### config.mk
export PLATFORM = asap7
export DESIGN_NAME = multicycle_ctrl
export DESIGN_NICKNAME = d
export VERILOG_FILES = /design/src/rtl/multicycle_ctrl_pkg.sv /design/src/rtl/multicycle_ctrl_decoder.sv /design/src/rtl/multicycle_ctrl.sv
export SDC_FILE = /design/constraint.sdc
export NUM_CORES = 1
export LEC_CHECK = 0
export ABC_CLOCK_PERIOD_IN_PS = 370
export BUFFER_PORTS_ARGS = -buffer_cell BUFx4_ASAP7_75t_R
export CAP_MARGIN = 40
export CORE_MARGIN = 1
export CORE_UTILIZATION = 47
export CORNER = TC
export CTS_CLUSTER_DIAMETER = 20
export DETAILED_ROUTE_END_ITERATION = 7
export GPL_ROUTABILITY_DRIVEN = 0
export PLACE_DENSITY = 0.88
export REMOVE_ABC_BUFFERS = 1
export SLEW_MARGIN = 20
export SYNTH_ARGS = -nofsm -noshare
export SYNTH_HDL_FRONTEND = slang
export SYNTH_SLANG_ARGS = --single-unit
export TNS_END_PERCENT = 10
### constraint.sdc
# times in ps, capacitances in fF
create_clock -name clk -period 370 [get_ports clk]
set_clock_uncertainty 5 [all_clocks]
set_input_delay 37 -clock clk [delete_from_list [all_inputs] [get_ports clk]]
set_output_delay 37 -clock clk [all_outputs]
set_load 2 [all_outputs]
### src/rtl/multicycle_ctrl_pkg.sv
// Shared definitions for the multi-cycle MIPS controller and its datapath:
// opcode/funct constants, FSM state codes, datapath select encodings, the
// decoded instruction class and the control-strobe bundle.
package multicycle_ctrl_pkg;

    localparam int unsigned INSTR_W = 32;
    localparam int unsigned STATE_W = 3;
    localparam int unsigned OP_W    = 6;
    localparam int unsigned SEL_W   = 2;

    // Primary opcodes (instr[31:26])
    localparam logic [OP_W-1:0] OP_RTYPE = 6'b000000;
    localparam logic [OP_W-1:0] OP_ORI   = 6'b001101;
    localparam logic [OP_W-1:0] OP_LW    = 6'b100011;
    localparam logic [OP_W-1:0] OP_SW    = 6'b101011;
    localparam logic [OP_W-1:0] OP_BEQ   = 6'b000100;
    localparam logic [OP_W-1:0] OP_LUI   = 6'b001111;
    localparam logic [OP_W-1:0] OP_JAL   = 6'b000011;

    // R-type function codes (instr[5:0])
    localparam logic [OP_W-1:0] FN_ADDU = 6'b100001;
    localparam logic [OP_W-1:0] FN_SUBU = 6'b100011;
    localparam logic [OP_W-1:0] FN_JR   = 6'b001000;

    typedef enum logic [STATE_W-1:0] {
        ST_FETCH  = 3'd0,
        ST_DECODE = 3'd1,
        ST_EXEC   = 3'd2,
        ST_MEM    = 3'd3,
        ST_WB     = 3'd4
    } state_t;

    // NPC source
    localparam logic [SEL_W-1:0] NPC_PC4 = 2'b00;
    localparam logic [SEL_W-1:0] NPC_BEQ = 2'b01;
    localparam logic [SEL_W-1:0] NPC_JAL = 2'b10;
    localparam logic [SEL_W-1:0] NPC_JR  = 2'b11;

    // ALU operation
    localparam logic [SEL_W-1:0] ALU_ADD = 2'b00;
    localparam logic [SEL_W-1:0] ALU_SUB = 2'b01;
    localparam logic [SEL_W-1:0] ALU_OR  = 2'b10;

    // Immediate extension
    localparam logic [SEL_W-1:0] EXT_ZERO = 2'b00;
    localparam logic [SEL_W-1:0] EXT_SIGN = 2'b01;
    localparam logic [SEL_W-1:0] EXT_HIGH = 2'b10;

    // MUX1: GRF write address
    localparam logic [SEL_W-1:0] WA_RT = 2'b00;
    localparam logic [SEL_W-1:0] WA_RD = 2'b01;
    localparam logic [SEL_W-1:0] WA_RA = 2'b10;

    // MUX2: ALU second operand
    localparam logic B_RT  = 1'b0;
    localparam logic B_IMM = 1'b1;

    // MUX3: GRF write data
    localparam logic [SEL_W-1:0] WD_ALU = 2'b00;
    localparam logic [SEL_W-1:0] WD_DM  = 2'b01;
    localparam logic [SEL_W-1:0] WD_PC4 = 2'b10;

    // One-hot instruction class; nop covers every undecoded word
    typedef struct packed {
        logic addu;
        logic subu;
        logic jr;
        logic ori;
        logic lw;
        logic sw;
        logic beq;
        logic lui;
        logic jal;
        logic nop;
    } instr_cls_t;

    // Datapath control strobes for one cycle
    typedef struct packed {
        logic             irwe;
        logic             pcwe;
        logic [SEL_W-1:0] npc_op;
        logic [SEL_W-1:0] mux1;
        logic             mux2;
        logic [SEL_W-1:0] mux3;
        logic [SEL_W-1:0] alu_op;
        logic [SEL_W-1:0] ext_op;
        logic             grfwe;
        logic             dmwe;
        logic             dmre;
    } ctrl_t;

    function automatic logic [OP_W-1:0] instr_op(input logic [INSTR_W-1:0] i);
        return i[31:26];
    endfunction

    function automatic logic [OP_W-1:0] instr_fn(input logic [INSTR_W-1:0] i);
        return i[5:0];
    endfunction

endpackage

### src/rtl/multicycle_ctrl_decoder.sv
// Combinational instruction decoder: maps the latched IR word to a one-hot
// instruction class. Only opcode and funct fields participate.
//   instr  in  32  IR contents
//   cls    out     one-hot class (exactly one bit set)
module multicycle_ctrl_decoder
    import multicycle_ctrl_pkg::*;
(
    input  logic [INSTR_W-1:0] instr,
    output instr_cls_t         cls
);

    logic [OP_W-1:0] op;
    logic [OP_W-1:0] fn;
    logic            unused_fields;

    assign op = instr_op(instr);
    assign fn = instr_fn(instr);
    // Register/immediate fields are consumed by the datapath, not the decoder
    assign unused_fields = ^instr[25:6];

    always_comb begin
        cls = '0;
        case (op)
            OP_RTYPE: begin
                case (fn)
                    FN_ADDU: cls.addu = 1'b1;
                    FN_SUBU: cls.subu = 1'b1;
                    FN_JR:   cls.jr   = 1'b1;
                    default: ;
                endcase
            end
            OP_ORI:  cls.ori = 1'b1;
            OP_LW:   cls.lw  = 1'b1;
            OP_SW:   cls.sw  = 1'b1;
            OP_BEQ:  cls.beq = 1'b1;
            OP_LUI:  cls.lui = 1'b1;
            OP_JAL:  cls.jal = 1'b1;
            default: ;
        endcase
        // Anything not recognised above (including 0x00000000) is a NOP
        cls.nop = ~(cls.addu | cls.subu | cls.jr | cls.ori | cls.lw |
                    cls.sw | cls.beq | cls.lui | cls.jal);
    end

endmodule

### src/rtl/multicycle_ctrl.sv
// Multi-cycle control FSM for the MIPS datapath. Sequences
// FETCH/DECODE/EXEC/MEM/WB one phase per clock, drives datapath strobes
// combinationally from (state, instruction class), waits on DM ready and
// counts retired instructions.
//   clk, reset          clock; synchronous active-high reset
//   instr, zero         IR contents; ALU equality flag
//   dm_ready            DM access complete this cycle
//   IRWE, PCWE, NPCOp   IR load, PC write, next-PC source
//   MUX1, MUX2, MUX3    GRF write addr, ALU operand B, GRF write data
//   ALUOp, EXTOp        ALU function, immediate extension
//   GRFWE, DMWE, DMRE   register write, DM write, DM read
//   state               current FSM state code
//   retired             instructions completed since reset
module multicycle_ctrl
    import multicycle_ctrl_pkg::*;
#(
    parameter int unsigned CNT_W = 32
) (
    input  logic                clk,
    input  logic                reset,
    input  logic [INSTR_W-1:0]  instr,
    input  logic                zero,
    input  logic                dm_ready,
    output logic                IRWE,
    output logic                PCWE,
    output logic [SEL_W-1:0]    NPCOp,
    output logic [SEL_W-1:0]    MUX1,
    output logic                MUX2,
    output logic [SEL_W-1:0]    MUX3,
    output logic [SEL_W-1:0]    ALUOp,
    output logic [SEL_W-1:0]    EXTOp,
    output logic                GRFWE,
    output logic                DMWE,
    output logic                DMRE,
    output logic [STATE_W-1:0]  state,
    output logic [CNT_W-1:0]    retired
);

    state_t           state_q;
    state_t           state_d;
    logic [CNT_W-1:0] retired_q;
    instr_cls_t       cls;
    ctrl_t            ctl;
    logic             retire;
    logic             unused_zero;

    // zero only steers the NPC mux in the datapath; beq always writes PC
    assign unused_zero = zero;

    multicycle_ctrl_decoder u_decoder (
        .instr (instr),
        .cls   (cls)
    );

    // State and retired-count registers
    always_ff @(posedge clk) begin
        if (reset) begin
            state_q   <= ST_FETCH;
            retired_q <= '0;
        end else begin
            state_q <= state_d;
            if (retire) begin
                retired_q <= retired_q + CNT_W'(1);
            end
        end
    end

    // Next-state and control strobes; everything held low during reset
    always_comb begin
        ctl     = '0;
        state_d = ST_FETCH;
        retire  = 1'b0;
        if (!reset) begin
            case (state_q)
                ST_FETCH: begin
                    ctl.irwe = 1'b1;
                    state_d  = ST_DECODE;
                end

                ST_DECODE: begin
                    if (cls.jal) begin
                        state_d = ST_WB;
                    end else if (cls.nop) begin
                        ctl.pcwe   = 1'b1;
                        ctl.npc_op = NPC_PC4;
                        retire     = 1'b1;
                        state_d    = ST_FETCH;
                    end else begin
                        state_d = ST_EXEC;
                    end
                end

                ST_EXEC: begin
                    if (cls.addu || cls.subu) begin
                        ctl.alu_op = cls.subu ? ALU_SUB : ALU_ADD;
                        ctl.mux2   = B_RT;
                        state_d    = ST_WB;
                    end else if (cls.ori || cls.lui) begin
                        ctl.alu_op = ALU_OR;
                        ctl.ext_op = cls.lui ? EXT_HIGH : EXT_ZERO;
                        ctl.mux2   = B_IMM;
                        state_d    = ST_WB;
                    end else if (cls.lw || cls.sw) begin
                        ctl.alu_op = ALU_ADD;
                        ctl.ext_op = EXT_SIGN;
                        ctl.mux2   = B_IMM;
                        state_d    = ST_MEM;
                    end else if (cls.beq) begin
                        // NPC resolves the zero test; PC is written either way
                        ctl.alu_op = ALU_SUB;
                        ctl.mux2   = B_RT;
                        ctl.pcwe   = 1'b1;
                        ctl.npc_op = NPC_BEQ;
                        retire     = 1'b1;
                        state_d    = ST_FETCH;
                    end else if (cls.jr) begin
                        ctl.pcwe   = 1'b1;
                        ctl.npc_op = NPC_JR;
                        retire     = 1'b1;
                        state_d    = ST_FETCH;
                    end
                end

                ST_MEM: begin
                    // Address path held for the whole access; strobes idempotent
                    ctl.alu_op = ALU_ADD;
                    ctl.ext_op = EXT_SIGN;
                    ctl.mux2   = B_IMM;
                    ctl.dmre   = cls.lw;
                    ctl.dmwe   = cls.sw;
                    if (!dm_ready) begin
                        state_d = ST_MEM;
                    end else if (cls.lw) begin
                        state_d = ST_WB;
                    end else begin
                        ctl.pcwe   = 1'b1;
                        ctl.npc_op = NPC_PC4;
                        retire     = 1'b1;
                        state_d    = ST_FETCH;
                    end
                end

                ST_WB: begin
                    ctl.grfwe = 1'b1;
                    ctl.pcwe  = 1'b1;
                    retire    = 1'b1;
                    state_d   = ST_FETCH;
                    if (cls.addu || cls.subu) begin
                        ctl.mux1 = WA_RD;
                        ctl.mux3 = WD_ALU;
                    end else if (cls.lw) begin
                        ctl.mux1 = WA_RT;
                        ctl.mux3 = WD_DM;
                    end else if (cls.jal) begin
                        ctl.mux1   = WA_RA;
                        ctl.mux3   = WD_PC4;
                        ctl.npc_op = NPC_JAL;
                    end else begin
                        ctl.mux1 = WA_RT;
                        ctl.mux3 = WD_ALU;
                    end
                end

                default: state_d = ST_FETCH;
            endcase
        end
    end

    assign IRWE    = ctl.irwe;
    assign PCWE    = ctl.pcwe;
    assign NPCOp   = ctl.npc_op;
    assign MUX1    = ctl.mux1;
    assign MUX2    = ctl.mux2;
    assign MUX3    = ctl.mux3;
    assign ALUOp   = ctl.alu_op;
    assign EXTOp   = ctl.ext_op;
    assign GRFWE   = ctl.grfwe;
    assign DMWE    = ctl.dmwe;
    assign DMRE    = ctl.dmre;
    assign state   = state_q;
    assign retired = retired_q;

endmodule

==> run metrics <==
fmax 2.782 GHz; CP Capture Type register; hold_ws 8.647 ps; Crit Path Category register to register; Rows 30; RSZ-0062 raised after global routing no; Die Footprint 107.1 um^2; highest-delay cell along the critical path OR5x1; antenna viol nets, final 0; Detailed Route Iter0 Violations 35; FF+latch count, synth 35; DR WL/cell 1.626 um; Mapped Area 32.75 um^2; most frequent cells in the layout BUFx4 (65), INVx1 (46), DFFHQNx1 (35); max-slew violations 0; CP arrival 412 ps; commonest non-fill, non-tap cell in the layout BUFx4; period utilization 0.9716; Netlist cell types 26; Ports 87; CP cell instances OR4x1, OR4x1, OR5x1, OR3x1, OR4x1, AO21x1; largest net degree at the start of global routing 26; Placement Setup Slack 6.990 ps; CTS tree done; Max transition margin 0.7602; fin util 0.6433; ANT cells 0; Ys Warns 1; Inst Count DP 421; max incr delay on CP 78 ps; CTS Root Cell BUFx2; VDD IR max 1.424 mV; Post-Route WL 712 um; CTS Hold Bufs 0; Final Hold Fails 0; PwrDens 4983 nW/um^2; worst slew pin tran 76.72 ps; Lkg Pwr 48.59 nW; layout net count 413; setup ws final 10.50 ps; Residual DRC 0; CTS clk-pin slew, worst paths 37 ps; Worst setup SP type register; CP most frequent cell OR4x1; clock buffer depth 2; global-route wire length before repair 1194 um; Worst Hold Class primary input to register; dpl cell area 41.79 um^2; vias 2938; HPWL after detailed placement 545 um; grt ovf 0; DR pass1 iterations 2; Post-synth ARST share 0; Core Footprint 67.36 um^2; sequential fraction of the synthesis area 0.3117; WL M3 350 um; DIE WIDTH 10.35 um; Die Ht 10.35 um; Max-cap violations 0; fin cells 438; CTS Buf Count 5; PortBufs 65; Finished Cell Area 43.33 um^2; H-Tree Depth 2; Via density 6.708; gr usage total 0.08303; Initial Utilization 0.4861; crit-path max FO 9; Syn Inst Count 291; M4 routed WL 83 um; status completed; Skew-Pair Late Insertion Delay 54 ps; area grow syn2layout 32.32%; M2 wire length 254 um; Req. time, crit path 423 ps; final setup fails 0; fillcell total 364; vias in the first global route 2783; min cycle time layout 359.5 ps; TritonCTS Sinks 35; top_reg_cell synth DFFHQNx1; syn_area_per_cell 0.1125 um^2; share of cells above drive strength 1 0.4259
[stage by stage]
stage | TNS, ps | power [mW]
finish | 0 | 0.2159
global route | 0 | 0.2207
CTS | 0 | 0.2142
detailed placement | 0 | 0.1481
global placement | 0 | 0.1477
floorplan | -306.2 | 0.1337
[flip-flops by register name, summed over array words and instances, names as in the netlist]
register	count
state	3
retired	32
[layout make-up]
| cell class | count | area [um^2] | area share |
|---|---|---|---|
| clock inverter | 1 | 0.07290 | 0.001682 |
| clock buffer | 7 | 0.6853 | 0.01581 |
| tap | 60 | 1.750 | 0.04038 |
| timing repair inverter | 1 | 0.04374 | 0.001009 |
| multi-input combinational | 194 | 19.30 | 0.4455 |
| sequential | 35 | 10.21 | 0.2355 |
| timing repair buffer | 92 | 9.113 | 0.2103 |
| inverter | 48 | 2.158 | 0.04980 |
[critical path: cells and delay by family (launching register included)]
kind | cells | cell delay (ps)
and+or+nand+nor | 5 | 266
DFF | 1 | 68
AOI/OAI and AO/OA | 1 | 22
[power by group]
part	internal [mW]	leakage (nW)	switching, mW
Combinational	0.0157	40.1	0.0170
Sequential	0.112	7.67	0.000725
Clock	0.0311	0.861	0.0391
[cells in the mapped netlist (2+ instances only)]
cell type	n	area (um^2)
OR4x1	11	1.123
OAI21x1	11	1.283
NAND2x1	4	0.3499
OR3x1	21	1.837
AND5x1	6	0.6998
NOR2x1	25	2.187
DFFHQNx1	35	10.21
NOR3x1	2	0.3208
OR2x2	8	0.6998
AND4x1	3	0.3062
OA21x2	7	0.7144
AO21x2	4	0.4082
INVx1	47	2.056
AOI21x1	6	0.6998
AND3x1	21	1.837
OR5x1	9	1.050
XNOR2x2	7	1.123
AO32x1	2	0.2333
BUFx2	11	0.8019
BUFx3	2	0.1750
AO21x1	15	1.312
AND2x2	22	1.925
OA211x2	9	1.050
[per-layer routing]
layer / vias up / GRT usage / part of all wire
M5: 0 / 0.02398 / 0.034
M1: 1168 / - / -
M6: 0 / 0 / 0
M4: 33 / 0.03384 / 0.12
M7: - / 0 / 0
M2: 1525 / 0.1748 / 0.36
M3: 212 / 0.1704 / 0.49
[final timing paths]
kind          startpoint           to  slack [ps]  depth (start not counted)
max          retired[12]  retired[26]          10                          6
min                reset  retired[14]           9                          2
max reg2reg  retired[12]  retired[26]          10                          6
min reg2reg  retired[17]  retired[17]          51                          1
[cell families after synthesis]
logic type / after synthesis / synth area share
and+or+nand+nor: 132 / 0.3767
buffers and inverters: 62 / 0.09929
AOI/OAI and AO/OA: 55 / 0.1781
DFF: 35 / 0.3117
xor gates and xnor gates: 7 / 0.03428
[timing repair]
item | in CTS | in global routing
setup buffers | 3 | 5
gates cloned | 0 | 1
gates resized for setup | 3 | 0
endpoints found under the setup margin | 1 | 1
Note: power is estimated with default switching activity, not from simulation.
